## config.mk

```make
export PLATFORM = ihp-sg13g2
export DESIGN_NAME = multicycle_control_unit
export DESIGN_NICKNAME = d
export VERILOG_FILES = /design/src/rtl/control_unit_pkg.sv /design/src/rtl/memory_wait_timer.sv /design/src/rtl/multicycle_control_unit.sv
export SDC_FILE = /design/constraint.sdc
export NUM_CORES = 1
export LEC_CHECK = 0
export BUFFER_PORTS_ARGS = -buffer_cell sg13g2_buf_2
export CAP_MARGIN = 20
export CORE_MARGIN = 22
export CORE_UTILIZATION = 55
export DETAILED_ROUTE_END_ITERATION = 8
export GPL_TIMING_DRIVEN = 0
export PLACE_DENSITY = 0.9
export SLEW_MARGIN = 20
export SYNTH_ARGS = -nofsm -noshare
export SYNTH_HDL_FRONTEND = slang
export SYNTH_SLANG_ARGS = --single-unit
```

## constraint.sdc

```tcl
create_clock -name clk -period 1.64 [get_ports clk]
set_input_delay 0.246 -clock clk [delete_from_list [all_inputs] [get_ports clk]]
set_output_delay 0.246 -clock clk [all_outputs]
set_load 0.05 [all_outputs]
```

## src/rtl/control_unit_pkg.sv

```systemverilog
// Shared encodings for the multi-cycle control unit: opcodes, FSM states,
// decoded instruction classes and datapath mux select values.
package control_unit_pkg;

   localparam logic [5:0] OP_RTYPE = 6'b000000;
   localparam logic [5:0] OP_J     = 6'b000010;
   localparam logic [5:0] OP_BEQ   = 6'b000100;
   localparam logic [5:0] OP_ADDI  = 6'b001000;
   localparam logic [5:0] OP_ANDI  = 6'b001100;
   localparam logic [5:0] OP_LW    = 6'b100011;
   localparam logic [5:0] OP_SW    = 6'b101011;
   localparam logic [5:0] OP_JMI   = 6'b110000;
   localparam logic [5:0] OP_SAI   = 6'b110001;
   localparam logic [5:0] OP_PMC   = 6'b110010;

   typedef enum logic [3:0] {
      S_FETCH,
      S_DECODE,
      S_EXECUTE,
      S_ALU_WB,
      S_MEM_ADDR,
      S_MEM_READ,
      S_LOAD_WB,
      S_MEM_WRITE,
      S_BRANCH,
      S_JUMP,
      S_JMI_READ,
      S_SAI_WRITE,
      S_SAI_WB,
      S_PMC_COPY
   } state_e;

   typedef enum logic [3:0] {
      CL_RTYPE,
      CL_ADDI,
      CL_ANDI,
      CL_LW,
      CL_SW,
      CL_BEQ,
      CL_J,
      CL_JMI,
      CL_SAI,
      CL_PMC,
      CL_ILLEGAL
   } instr_class_e;

   localparam logic [1:0] ALU_OP_ADD   = 2'b00;
   localparam logic [1:0] ALU_OP_SUB   = 2'b01;
   localparam logic [1:0] ALU_OP_FUNCT = 2'b10;
   localparam logic [1:0] ALU_OP_AND   = 2'b11;

   localparam logic [1:0] ALU_B_RT       = 2'b00;
   localparam logic [1:0] ALU_B_FOUR     = 2'b01;
   localparam logic [1:0] ALU_B_IMM      = 2'b10;
   localparam logic [1:0] ALU_B_IMM_SHL2 = 2'b11;

   localparam logic [1:0] PC_SRC_ALU     = 2'b00;
   localparam logic [1:0] PC_SRC_ALU_OUT = 2'b01;
   localparam logic [1:0] PC_SRC_JUMP    = 2'b10;
   localparam logic [1:0] PC_SRC_MEM     = 2'b11;

   localparam logic [1:0] REG_DST_RT = 2'b00;
   localparam logic [1:0] REG_DST_RD = 2'b01;
   localparam logic [1:0] REG_DST_RS = 2'b10;

   // States that wait on memory_ready and are covered by the wait timer.
   function automatic logic is_mem_state(state_e s);
      return (s == S_FETCH) || (s == S_MEM_READ) || (s == S_MEM_WRITE) ||
             (s == S_JMI_READ) || (s == S_SAI_WRITE) || (s == S_PMC_COPY);
   endfunction

endpackage

```

## src/rtl/memory_wait_timer.sv

```systemverilog
// Memory wait timer: down-counter reloaded with MEM_TIMEOUT on clear and
// terminal-count compare; MEM_TIMEOUT = 0 disables expiry entirely.
module memory_wait_timer #(
   parameter int MEM_TIMEOUT = 0
) (
   input  logic clk,
   input  logic reset,
   input  logic clear,
   input  logic count_en,
   output logic expired
);

   localparam int W = (MEM_TIMEOUT > 0) ? $clog2(MEM_TIMEOUT + 1) : 1;
   localparam logic [W-1:0] LOAD_VALUE = W'(MEM_TIMEOUT);

   logic [W-1:0] remaining;

   always_ff @(posedge clk) begin
      if (reset || clear) begin
         remaining <= LOAD_VALUE;
      end else if (count_en && (remaining != '0)) begin
         remaining <= remaining - 1'b1;
      end
   end

   assign expired = (MEM_TIMEOUT != 0) && (remaining == '0);

endmodule

```

## src/rtl/multicycle_control_unit.sv

```systemverilog
// Multi-cycle control FSM: sequences each instruction over shared memory and
// ALU, with memory handshake, optional timeout, stall, illegal trap and retire count.
module multicycle_control_unit
   import control_unit_pkg::*;
#(
   parameter int OPCODE_WIDTH  = 6,
   parameter bit ENABLE_CUSTOM = 1'b1,
   parameter int MEM_TIMEOUT   = 0,
   parameter int COUNT_WIDTH   = 32
) (
   input  logic                    clk,
   input  logic                    reset,
   input  logic [OPCODE_WIDTH-1:0] op_code,
   input  logic                    memory_ready,
   input  logic                    stall,
   output logic                    pc_write,
   output logic                    ir_write,
   output logic                    reg_write,
   output logic                    memory_read,
   output logic                    memory_write,
   output logic                    branch,
   output logic                    memory_to_register,
   output logic                    alu_source_a,
   output logic [1:0]              alu_source_b,
   output logic [1:0]              alu_op,
   output logic [1:0]              register_destination,
   output logic [1:0]              pc_source,
   output logic                    memory_write_source,
   output logic                    memory_read_source,
   output logic                    instruction_done,
   output logic                    illegal_opcode,
   output logic                    bus_error,
   output logic [COUNT_WIDTH-1:0]  retired_count
);

   // state       | meaning
   // S_FETCH     | read instruction, PC += 4 on ready
   // S_DECODE    | classify opcode, precompute branch target
   // S_EXECUTE   | ALU op for R-type / addi / andi
   // S_ALU_WB    | write ALU result to register file
   // S_MEM_ADDR  | compute effective address
   // S_MEM_READ  | load data read, wait for ready
   // S_LOAD_WB   | write loaded data to register file
   // S_MEM_WRITE | store, wait for ready
   // S_BRANCH    | compare and conditional PC write
   // S_JUMP      | PC <= jump target
   // S_JMI_READ  | PC <= memory data on ready
   // S_SAI_WRITE | store half of store-and-increment
   // S_SAI_WB    | write incremented base to rs
   // S_PMC_COPY  | program memory read+write copy

   state_e       state, state_next;
   instr_class_e live_class, op_class;
   logic         mem_state, expired, timeout, count_en, timer_clear;

   always_comb begin
      live_class = CL_ILLEGAL;
      if (op_code == OPCODE_WIDTH'(OP_RTYPE))                      live_class = CL_RTYPE;
      else if (op_code == OPCODE_WIDTH'(OP_ADDI))                  live_class = CL_ADDI;
      else if (op_code == OPCODE_WIDTH'(OP_ANDI))                  live_class = CL_ANDI;
      else if (op_code == OPCODE_WIDTH'(OP_LW))                    live_class = CL_LW;
      else if (op_code == OPCODE_WIDTH'(OP_SW))                    live_class = CL_SW;
      else if (op_code == OPCODE_WIDTH'(OP_BEQ))                   live_class = CL_BEQ;
      else if (op_code == OPCODE_WIDTH'(OP_J))                     live_class = CL_J;
      else if (ENABLE_CUSTOM && op_code == OPCODE_WIDTH'(OP_JMI))  live_class = CL_JMI;
      else if (ENABLE_CUSTOM && op_code == OPCODE_WIDTH'(OP_SAI))  live_class = CL_SAI;
      else if (ENABLE_CUSTOM && op_code == OPCODE_WIDTH'(OP_PMC))  live_class = CL_PMC;
   end

   assign mem_state   = is_mem_state(state);
   assign timeout     = mem_state && !memory_ready && !stall && expired;
   assign count_en    = mem_state && !memory_ready && !stall && !expired;
   assign timer_clear = (state_next != state) || timeout;

   memory_wait_timer #(
      .MEM_TIMEOUT (MEM_TIMEOUT)
   ) u_wait_timer (
      .clk      (clk),
      .reset    (reset),
      .clear    (timer_clear),
      .count_en (count_en),
      .expired  (expired)
   );

   always_ff @(posedge clk) begin
      if (reset) begin
         state         <= S_FETCH;
         op_class      <= CL_ILLEGAL;
         retired_count <= '0;
      end else begin
         state <= state_next;
         if (state == S_DECODE) op_class <= live_class;
         if (instruction_done) retired_count <= retired_count + 1'b1;
      end
   end

   always_comb begin
      state_next           = state;
      pc_write             = 1'b0;
      ir_write             = 1'b0;
      reg_write            = 1'b0;
      memory_read          = 1'b0;
      memory_write         = 1'b0;
      branch               = 1'b0;
      memory_to_register   = 1'b0;
      alu_source_a         = 1'b0;
      alu_source_b         = ALU_B_RT;
      alu_op               = ALU_OP_ADD;
      register_destination = REG_DST_RT;
      pc_source            = PC_SRC_ALU;
      memory_write_source  = 1'b0;
      memory_read_source   = 1'b0;
      instruction_done     = 1'b0;
      illegal_opcode       = 1'b0;
      bus_error            = 1'b0;

      // All defaults are zero, so skipping the decode holds every output low in reset.
      if (!reset) begin
         case (state)
            S_FETCH: begin
               memory_read  = 1'b1;
               alu_source_b = ALU_B_FOUR;
               ir_write     = memory_ready;
               pc_write     = memory_ready;
               if (memory_ready) state_next = S_DECODE;
            end
            S_DECODE: begin
               alu_source_b = ALU_B_IMM_SHL2;
               case (live_class)
                  CL_RTYPE, CL_ADDI, CL_ANDI:        state_next = S_EXECUTE;
                  CL_LW, CL_SW, CL_JMI, CL_SAI, CL_PMC: state_next = S_MEM_ADDR;
                  CL_BEQ:                            state_next = S_BRANCH;
                  CL_J:                              state_next = S_JUMP;
                  default: begin
                     illegal_opcode = 1'b1;
                     state_next     = S_FETCH;
                  end
               endcase
            end
            S_EXECUTE: begin
               alu_source_a = 1'b1;
               if (op_class == CL_RTYPE) alu_op = ALU_OP_FUNCT;
               if (op_class == CL_ADDI || op_class == CL_ANDI) alu_source_b = ALU_B_IMM;
               if (op_class == CL_ANDI) alu_op = ALU_OP_AND;
               state_next = S_ALU_WB;
            end
            S_ALU_WB: begin
               reg_write            = 1'b1;
               register_destination = (op_class == CL_RTYPE) ? REG_DST_RD : REG_DST_RT;
               instruction_done     = 1'b1;
            end
            S_MEM_ADDR: begin
               alu_source_a = 1'b1;
               alu_source_b = ALU_B_IMM;
               case (op_class)
                  CL_LW:   state_next = S_MEM_READ;
                  CL_JMI:  state_next = S_JMI_READ;
                  CL_SW:   state_next = S_MEM_WRITE;
                  CL_SAI:  state_next = S_SAI_WRITE;
                  CL_PMC:  state_next = S_PMC_COPY;
                  default: state_next = S_FETCH;
               endcase
            end
            S_MEM_READ: begin
               memory_read = 1'b1;
               if (memory_ready) state_next = S_LOAD_WB;
            end
            S_LOAD_WB: begin
               reg_write          = 1'b1;
               memory_to_register = 1'b1;
               instruction_done   = 1'b1;
            end
            S_MEM_WRITE: begin
               memory_write     = 1'b1;
               instruction_done = memory_ready;
            end
            S_BRANCH: begin
               alu_source_a     = 1'b1;
               alu_op           = ALU_OP_SUB;
               branch           = 1'b1;
               pc_source        = PC_SRC_ALU_OUT;
               instruction_done = 1'b1;
            end
            S_JUMP: begin
               pc_write         = 1'b1;
               pc_source        = PC_SRC_JUMP;
               instruction_done = 1'b1;
            end
            S_JMI_READ: begin
               memory_read      = 1'b1;
               pc_source        = PC_SRC_MEM;
               pc_write         = memory_ready;
               instruction_done = memory_ready;
            end
            S_SAI_WRITE: begin
               memory_write = 1'b1;
               if (memory_ready) state_next = S_SAI_WB;
            end
            S_SAI_WB: begin
               reg_write            = 1'b1;
               register_destination = REG_DST_RS;
               instruction_done     = 1'b1;
            end
            S_PMC_COPY: begin
               memory_read         = 1'b1;
               memory_write        = 1'b1;
               memory_read_source  = 1'b1;
               memory_write_source = 1'b1;
               instruction_done    = memory_ready;
            end
            default: state_next = S_FETCH;
         endcase

         if (instruction_done) state_next = S_FETCH;

         // A timed-out access is abandoned: no writes, no retire, refetch.
         if (timeout) begin
            bus_error        = 1'b1;
            pc_write         = 1'b0;
            ir_write         = 1'b0;
            reg_write        = 1'b0;
            memory_write     = 1'b0;
            branch           = 1'b0;
            instruction_done = 1'b0;
            state_next       = S_FETCH;
         end

         // Stall freezes progress; reads and mux selects stay as decoded.
         if (stall) begin
            pc_write         = 1'b0;
            ir_write         = 1'b0;
            reg_write        = 1'b0;
            memory_write     = 1'b0;
            branch           = 1'b0;
            instruction_done = 1'b0;
            illegal_opcode   = 1'b0;
            state_next       = state;
         end
      end
   end

endmodule

```

==> results of run 1 <==
## placed cells by master (no fill, tap or decap), drive strengths merged
cell,instances
a21o,3
a21oi,23
a22oi,7
and2,6
and3,1
and4,2
buf,129
dfrbpq,40
inv,5
nand2,23
nand2b,12
nand3,21
nand3b,6
nand4,16
nor2,47
nor2b,10
nor3,21
nor4,5
o21ai,26
or2,3
or3,10
or4,3
tiehi,40
tielo,1
xnor2,10
xor2,20
## logic make-up (layout without fill, tap and decap cells)
logic type | count (synthesis) | count (layout) | share of synthesized area, %
AND/OR/NAND/NOR | 186 | 186 | 34.6
XOR/XNOR | 30 | 30 | 8.87
buffers and inverters | 30 | 134 | 4.95
other | 2 | 41 | 0.296
flip-flops | 40 | 40 | 39.9
AO/OA/AOI/OAI | 59 | 59 | 11.4
## report_power, final
part | switching (mW) | internal (mW)
clock | 0.213 | 0.201
combinational | 0.178 | 0.0964
sequential | 0.00321 | 1.33
## state kept, by name, summed over array words and instances, names as in the netlist
register       flops
op_class           4
retired_count     32
state              4
## how the worst min path moves through the flow
stage / endpoint / depth (start not counted) / start / slack (ps)
after detailed placement: retired_count[31] / 2 / retired_count[31] / 320
final: state[0] / 3 / reset / 280
after CTS: state[0] / 3 / reset / 260
after floorplan: state[0] / 3 / state[0] / 370
after global placement: retired_count[31] / 2 / retired_count[31] / 300
after global routing: state[0] / 3 / reset / 270
## synthesized netlist by cell type
master     n  area (sq um)
buf_4      2          29.0
dfrbpq_1  40          1960
inv_1      5          27.2
tielo      1          7.26
nand3b_1   6          76.2
nor4_1     4          43.5
nor2b_1   10          90.7
nor3_1    21           191
nor4_2     1          21.8
buf_8      1          23.6
or3_1     10           127
nor2_1    47           341
a22oi_1    7          75.9
a21o_1     3          38.1
buf_2      2          18.1
nand2_1   23           167
and4_1     2          29.0
o21ai_1   26           236
tiehi      1          7.26
or2_1      3          27.2
xor2_1    20           290
or4_1      3          43.5
buf_1     20           145
and2_1     6          54.4
nand4_1   16           174
and3_1     1          12.7
a21oi_1   23           209
xnor2_1   10           145
nand3_1   21           191
nand2b_1  12           109
## per-stage QoR
step | hold slack (ps) | worst slack, ps
6_report | 280 | 65.8
3_3_place_gp | 299 | -106
2_1_floorplan | 367 | 53.4
5_1_grt | 268 | -27.8
4_1_cts | 263 | 10.9
3_5_place_dp | 318 | -315
## final cells by class
cell class	count	area, sq um	area share, %
multi-input cells	275	2780	43.6
inverters	5	29.0	0.456
clock buffers	9	131	2.05
tie cells	41	298	4.67
plain buffers	25	230	3.62
repair buffers	95	938	14.7
flip-flops and latches	40	1970	30.9
## worst max-delay path, stage by stage, from the launching register on
cell and delay (ps):
dfrbpq_1 190, buf_8 90, buf_2 100, buf_8 90
buf_2 110, buf_8 100, nand3_1 120, o21ai_1 140
buf_4 170
## what timing repair did
| item | 4_1_cts | 5_1_grt |
|---|---|---|
| resized for setup | 28 | 23 |
| cloned | 0 | 0 |
| setup endpoints to repair | 26 | 28 |
| endpoints found under the hold margin | 0 | 0 |
| pin swaps | 4 | 6 |
| setup buffers | 13 | 3 |
## routing by layer
layer,routed length [um],vias to the layer above
Metal1,-,1480
Metal2,6010,1328
Metal3,4960,160
Metal4,864,2
Metal5,3,-
==> qor.yml, run 1 <==
run_status:
  outcome: "complete, no violations"
routing:
  wirelength_mm: 11.8
  postRouteAntennaNets: 0
  routed_via_density: 6.06
  dr.pass1.iters: 4
  num_vias: 2970
  avgRoutedWirePerCell_um: 24.1
  drc_errors: 0
  drtIter0Drc: 322
placed_design:
  portBuffers: 60
  dp_hpwl_mm: 8.92
  placedCellCount: 465
  place_congestion: 0.534
  placed_cell_area_sq_um: 5890
grt:
  track_usage_pct: 8.38
  grt_pass1_vias: 2828
  antenna_found_initial: 0
  busiest_layer: "Metal2"
  grt_remaining_overflow: 0
  grt_pass1_wl_mm: 18.2
  globalRoutemetal4Util_pct: 0.509
  grt_max_degree: 9
  use_metal2_pct: 21.9
  grtUsagemetal3_pct: 12.3
sta:
  fmax_ghz: 0.635
  period_needed_ps: 1570
  slew_headroom_pct: 91.4
  finalHoldViolCount: 0
  min_period_over_period_pct: 96.0
  clock_skew_ps: 5.54
  finalSetupTns_ps: 0
  drv_fanout: 0
  drv_slew: 0
  finalSetupViolations: 0
  tightest_slew_ps: 215
synth:
  netlist_area_sq_um: 4910
  syn_inst: 347
  synth-seq-cells: 40
  ys_warn_count: 1
  synth_seq_area_share_pct: 39.9
  syn_area_per_cell_sq_um: 14.1
  synth_cell_type_count: 30
floorplan:
  die_h_um: 138
  initial_core_util_pct: 57.5
  nWellTaps: 0
  ios: 63
  die_width_um: 138
  core_area_sq_um: 8530
  dieArea_sq_um: 19200
  num_rows: 24
critical_path:
  arrival_ps: 1330
  r2r_start: "state[2]"
  endpoint: "alu_source_b[1]"
  worstSetupPathType: "flip-flop to primary output"
  critPathLaunchType: "flip-flop"
  critPathMaxFanout: 8
  reg2reg_to: "state[2]"
  rr_worst_depth: 15
  cp-startpoint: "state[1]"
  cp-end-kind: "primary output"
  crit_required_ps: 1390
  rrSetupSlack_ps: 100
power_and_ir_drop:
  power_mw: 2.02
  cellPowerDensity_nw_per_um2: 318
  p_leak_nw: 174
  ir_worst_vdd_uv: 2440
clocking:
  clk_pin_slew_ps: 40
  cts_buffer_depth: 2
  ctsRootBufferMaster: "buf_4"
  hold_buffers: 0
  clkLatencyLatePin_ps: 230
  cts_inserted_buffers: 9
  cts_htree_levels: 3
  cts_tree: "built"
  clkSinkCount: 40
worst_hold_path:
  hold_class: "input port to flip-flop"
layout:
  area_growth_syn_to_layout_pct: 29.7
  final_cells: 490
  nets: 502
  diodes: 0
  postLayoutCellArea_sq_um: 6370
  drive_gt1_share_pct: 22.0
  final_util_pct: 74.6
  fillers: 376
job:
  max-cap-violations: 0
No activity file was read; power rests on OpenSTA's default activity.
==> run 2: changes to the inputs <==
--- a/config.mk
+++ b/config.mk
@@ -5,13 +5,14 @@
 export SDC_FILE = /design/constraint.sdc
 export NUM_CORES = 1
 export LEC_CHECK = 0
+export ABC_AREA = 1
 export BUFFER_PORTS_ARGS = -buffer_cell sg13g2_buf_2
 export CAP_MARGIN = 20
 export CORE_MARGIN = 22
 export CORE_UTILIZATION = 55
 export DETAILED_ROUTE_END_ITERATION = 8
 export GPL_TIMING_DRIVEN = 0
-export PLACE_DENSITY = 0.9
+export PLACE_DENSITY = 0.91
 export SLEW_MARGIN = 20
 export SYNTH_ARGS = -nofsm -noshare
 export SYNTH_HDL_FRONTEND = slang
==> run 2 against run 1 <==
  * Final cell count rose by 1.8%
  * Power rose by 1.7%
  * Via count fell by 4.3%
  * Synthesized cell count rose by 1.2%
  * Clock-buffer cell count did not move
  * Combinational power rose by 2%
  * Global-route usage fell by 0.52 points
  * Flip-flop and latch count did not move
  * Critical path type is now flip-flop to flip-flop
  * Critical endpoint is now retired_count[28]
==> qor.yml, run 2 <==
placed_design:
  dp_hpwl_mm: 8.03
  place_congestion: 0.534
  placedCellCount: 457
  portBuffers: 61
  place_ws_ps: -237
sta:
  finalHoldViolCount: 0
  finalSetupViolations: 0
  worst_slack_ps: 7.42
  drv_fanout: 0
  slew_headroom_pct: 89.3
  fmax_ghz: 0.613
  tightest_slew_ps: 268
  rsz0062_at_grt: "true"
  drv_slew: 0
  min_period_over_period_pct: 99.5
  period_needed_ps: 1630
  clock_skew_ps: 3.96
routing:
  num_vias: 2843
  drc_errors: 0
  drtIter0Drc: 227
  postRouteAntennaNets: 0
  avgRoutedWirePerCell_um: 21.7
  wirelength_mm: 10.8
  routed_via_density: 5.70
  dr.pass1.iters: 4
critical_path:
  reg2reg_to: "retired_count[28]"
  critPathLaunchType: "flip-flop"
  critPathMaxFanout: 8
  cp-end-kind: "flip-flop"
  r2r_start: "state[1]"
  rrSetupSlack_ps: 7
  crit_required_ps: 1750
  worstSetupPathType: "flip-flop to flip-flop"
  rr_worst_depth: 14
  arrival_ps: 1740
clocking:
  clkSinkCount: 40
  clk_pin_slew_ps: 40
  hold_buffers: 0
  cts_inserted_buffers: 9
  clkLatencyLatePin_ps: 220
  cts_htree_levels: 3
  cts_tree: "built"
  ctsRootBufferMaster: "buf_4"
  cts_buffer_depth: 2
synth:
  synth-seq-cells: 40
  syn_area_per_cell_sq_um: 12.7
  synthTopCellsByCount: "nor2_1, inv_1, nand2_1, dfrbpq_1"
  syn_inst: 351
  yosys-top-cells-area: "dfrbpq_1, nor2_1, nand2_1, inv_1, a21oi_1"
  ys.flop_type: "dfrbpq_1"
  netlist_area_sq_um: 4460
  yosysMostFrequentCell: "nor2_1"
  synth_seq_area_share_pct: 43.9
  ys_warn_count: 1
  synth_cell_type_count: 26
  yosys.area.top_type: "dfrbpq_1"
  synth_top_area_share_pct: 43.9
grt:
  grtUsagemetal3_pct: 11.0
  grt_remaining_overflow: 0
  antenna_found_initial: 0
  busiest_layer: "Metal2"
  use_metal2_pct: 21.6
  track_usage_pct: 7.86
  grt_pass1_wl_mm: 15.6
  grt_max_degree: 9
  grt_pass1_vias: 2506
  globalRoutemetal4Util_pct: 0.292
worst_hold_path:
  min_path_cells: 3
  hold_class: "input port to flip-flop"
  hp-start: "reset"
  min_to: "retired_count[16]"
floorplan:
  initial_core_util_pct: 57.2
  die_width_um: 134
  die_h_um: 134
  core_area_sq_um: 7800
  dieArea_sq_um: 18000
  nWellTaps: 0
  num_rows: 23
  ios: 63
power_and_ir_drop:
  ir_worst_vdd_uv: 2480
  p_leak_nw: 155
  cellPowerDensity_nw_per_um2: 353
layout:
  diodes: 0
  area_growth_syn_to_layout_pct: 30.7
  drive_gt1_share_pct: 22.0
  reg_top3: "retired_count (32), op_class (4), state (4)"
  fillers: 363
  largest_register_ffs: 32
  final_cells: 499
  largest_register: "retired_count"
  layout_commonest_cell: "buf_2"
  nets: 511
  mostFrequentLayoutCells: "buf_2, nor2_1, inv_1"
job:
  max-cap-violations: 0
run_status:
  outcome: "complete, no violations"
run 2: changes by cell type in the layout (fill, tap and decap cells not counted), moves of 11 or more:
cell	change
inv_1	+50
nand2_1	+22
xor2_1	-20
buf_4	-11
nor2_1	+12
run 2: how the worst max path moves through the flow:
stage	startpoint	to	slack [ps]	depth (start not counted)
2_1_floorplan	state[2]	illegal_opcode	30	7
3_3_place_gp	reset	retired_count[31]	-70	11
3_5_place_dp	reset	retired_count[28]	-240	12
4_1_cts	state[1]	retired_count[27]	10	14
5_1_grt	state[1]	retired_count[28]	-120	14
6_report	state[1]	retired_count[28]	7	14
run 2: worst max-delay path, stage by stage, from the launching register on:
cell,delay (ps)
dfrbpq_2,210
buf_1,80
nor2_2,80
nand3_1,150
nand3_1,80
nand2_1,70
nand2_2,50
buf_8,80
nand4_1,100
buf_4,120
nor3_2,110
buf_1,110
nand4_1,130
nand2_1,90
nor2b_2,40
run 2: layout make-up:
class,count,area [sq um],area share (%)
Sequential cell,40,1970,33.8
Inverter,57,319,5.48
Clock buffer,9,131,2.24
Buffer,7,50.8,0.871
Timing Repair Buffer,100,876,15.0
Multi-Input combinational cell,245,2180,37.5
Tie cell,41,298,5.10
run 2: report_power, final:
group          switching, mW  internal, mW  total (mW)
Combinational          0.191        0.0873       0.279
Clock                  0.211         0.201       0.412
Sequential            0.0211          1.35        1.37
run 2: through the flow:
stage / power [mW] / hold WS (ps) / util, % / area, sq um / TNS (ps)
after floorplan: 1.54 / 332 / - / 4740 / 0
final: 2.06 / 261 / 74.7 / 5830 / 0
after detailed placement: 1.62 / 298 / 68.4 / 5340 / -2320
after global routing: 2.13 / 249 / 74.7 / 5830 / -870
after CTS: 2.03 / 248 / 71.1 / 5550 / 0
after global placement: 1.61 / 294 / 67.9 / 5300 / -193
run 2: layer usage:
metal   wire [um]  part of all wire [%]
Metal5          0                     0
Metal4        816                   7.5
Metal3       4140                    38
Metal2       5880                    54
run 2: logic make-up after synthesis:
group | share of synthesized area [%]
compound gates | 9.31
flops | 43.9
buf+inv | 8.09
other cells | 0.325
simple gates | 38.3
run 2: repair_timing:
item	4_1_cts	5_1_grt
setup buffers	4	30
gates resized for setup	12	18
setup endpoints to repair	21	20
pin swaps	3	17
==> run 3: changes to the inputs <==
--- a/config.mk
+++ b/config.mk
@@ -12,7 +12,8 @@
 export CORE_UTILIZATION = 55
 export DETAILED_ROUTE_END_ITERATION = 8
 export GPL_TIMING_DRIVEN = 0
-export PLACE_DENSITY = 0.91
+export PLACE_DENSITY_LB_ADDON = 0.05
+export REMOVE_ABC_BUFFERS = 1
 export SLEW_MARGIN = 20
 export SYNTH_ARGS = -nofsm -noshare
 export SYNTH_HDL_FRONTEND = slang
==> run 3 against run 2 <==
  * Clock-buffer cell count stayed put
  * First-iteration DRC count decreased by 12%
  * Die area unchanged
  * Power decreased by 0.20%
  * Via count fell by 6.8%
  * Critical path depth unchanged
  * Setup slack better by 35 ps
  * Combinational power is 4% lower
  * Register-to-register slack better by 30 ps
  * Final cell count decreased by 0.80%
  * Clock skew grew 6.0 ps
  * Critical path type unchanged
  * Critical endpoint unchanged
  * Largest power group unchanged
  * Highest routed layer is now Metal5
==> qor.yml, run 3 (synthesized netlist as in run 2, its figures left out) <==
placed_design:
  dp_hpwl_mm: 7.61
  portBuffers: 61
  placed_cell_area_sq_um: 5330
  place_congestion: 0.515
critical_path:
  worst_path_max_delay_cell: "dfrbpq_2"
  cp_slowest_stage_delay_ps: 220
  arrival_ps: 1710
  reg2reg_to: "retired_count[28]"
  rr_worst_depth: 14
  cpMostUsedCell: "nand2_1"
  critPathMaxFanout: 8
  rrSetupSlack_ps: 40
  worstSetupPathType: "flip-flop to flip-flop"
  cp-end-kind: "flip-flop"
  crit_required_ps: 1750
  critPathLaunchType: "flip-flop"
  crit_chain: "buf_1, nor2_2, nand2_1, nand3_1, nand2_1, nand2_2, buf_8, nand4_1, buf_4, nor3_2, buf_1, nand4_1, nand2_1, nor2b_2"
  endpoint: "retired_count[28]"
  cp-startpoint: "state[0]"
  r2r_start: "state[0]"
sta:
  finalHoldViolCount: 0
  slew_headroom_pct: 89.5
  drv_slew: 0
  fmax_ghz: 0.626
  period_needed_ps: 1600
  drv_fanout: 0
  tightest_slew_ps: 263
  min_period_over_period_pct: 97.4
  finalSetupViolations: 0
  rsz0062_at_grt: "true"
  clock_skew_ps: 9.95
routing:
  routed_via_density: 5.36
  wl_metal3_mm: 4.26
  avgRoutedWirePerCell_um: 20.5
  wl_metal4_um: 425
  dr.pass1.iters: 4
  drc_errors: 0
  drtIter0Drc: 200
  postRouteAntennaNets: 0
  wl_metal2_mm: 5.44
  wirelength_mm: 10.1
  num_vias: 2651
floorplan:
  initial_core_util_pct: 57.2
  nWellTaps: 0
  die_h_um: 134
  dieArea_sq_um: 18000
  die_width_um: 134
  core_area_sq_um: 7800
  ios: 63
  num_rows: 23
layout:
  largest_register: "retired_count"
  mostFrequentLayoutCells: "buf_2, nor2_1, inv_1"
  diodes: 0
  largest_register_ffs: 32
  seq_area_sq_um: 1980
  area_growth_syn_to_layout_pct: 30.6
  layout_commonest_cell: "buf_2"
  drive_gt1_share_pct: 23.2
  nets: 507
  multi_input_area_sq_um: 2180
  postLayoutCellArea_sq_um: 5830
  final_util_pct: 74.7
  fillers: 389
  reg_top3: "retired_count (32), op_class (4), state (4)"
clocking:
  hold_buffers: 0
  clkLatencyLatePin_ps: 230
  clkSinkCount: 40
  cts_htree_levels: 3
  cts_buffer_depth: 2
  ctsRootBufferMaster: "buf_4"
  clk_pin_slew_ps: 50
  cts_inserted_buffers: 9
  cts_tree: "built"
power_and_ir_drop:
  power.internal_mw: 1.63
  p_leak_nw: 151
  seqPwrFrac_pct: 66.7
  pwr-share-comb_pct: 13.1
  power_mw: 2.05
  p_sw_uw: 422
  cellPowerDensity_nw_per_um2: 352
  p_sw_share_pct: 20.6
  ir_worst_vdd_uv: 3320
  p_clk_share_pct: 20.3
worst_hold_path:
  hold_class: "input port to flip-flop"
grt:
  grt_max_degree: 9
  antenna_found_initial: 0
  track_usage_pct: 7.59
  grt_pass1_wl_mm: 15.2
  grt_remaining_overflow: 0
  grt_pass1_vias: 2483
job:
  max-cap-violations: 0
run_status:
  outcome: "complete, no violations"
run 3: cell types whose count changed in the layout (fill, tap and decap cells not counted), sizes merged:
cell  change
buf       -4
run 3: cell type report:
type | count | share of cell area, %
multi-input combinational | 245 | 37.4
inverter | 57 | 5.54
timing repair buffer | 103 | 15.8
sequential | 40 | 33.9
tie | 41 | 5.11
clock buffer | 9 | 2.24
run 3: worst min-delay path by stage:
stage / end / slack (ps) / cells after the start / from
after detailed placement: retired_count[23] / 300 / 2 / retired_count[23]
after floorplan: op_class[0] / 300 / 1 / reset
after global placement: retired_count[23] / 290 / 2 / retired_count[23]
after CTS: state[2] / 300 / 4 / stall
after global routing: retired_count[24] / 310 / 3 / reset
final: state[2] / 310 / 4 / stall
run 3: routing by layer:
layer   track usage, %  part of all wire [%]
Metal4               0                   4.2
Metal5               0                 0.079
Metal2            20.1                    54
Metal3            11.4                    42
run 3: critical path, delay by kind of cell (launching register included):
kind          cells  cell delay (ps)
buf+inv           4              420
flops             1              220
simple gates     10              850
run 3: power by group through the flow:
stage	clock, mW	sequential, mW	combinational [mW]
after floorplan	0	1.38	0.163
after global placement	0	1.38	0.226
after detailed placement	0	1.38	0.235
after CTS	0.430	1.37	0.245
after global routing	0.467	1.37	0.298
final	0.416	1.37	0.268
run 3: repair_timing:
action | in CTS | in global routing
setup buffers | 9 | 24
resized for setup | 17 | 22
pin swaps | 5 | 11
setup endpoints to repair | 39 | 20
run 3: per-stage QoR:
| step | setup WS [ps] | hold WS, ps | setup TNS [ps] | cells |
|---|---|---|---|---|
| floorplan | -92.6 | 302 | -299 | 383 |
| global placement | -750 | 294 | -17330 | 444 |
| detailed placement | -898 | 299 | -21210 | 455 |
| CTS | 2.64 | 303 | 0 | 471 |
| global route | -91.7 | 310 | -630 | 495 |
| finish | 42.2 | 311 | 0 | 495 |
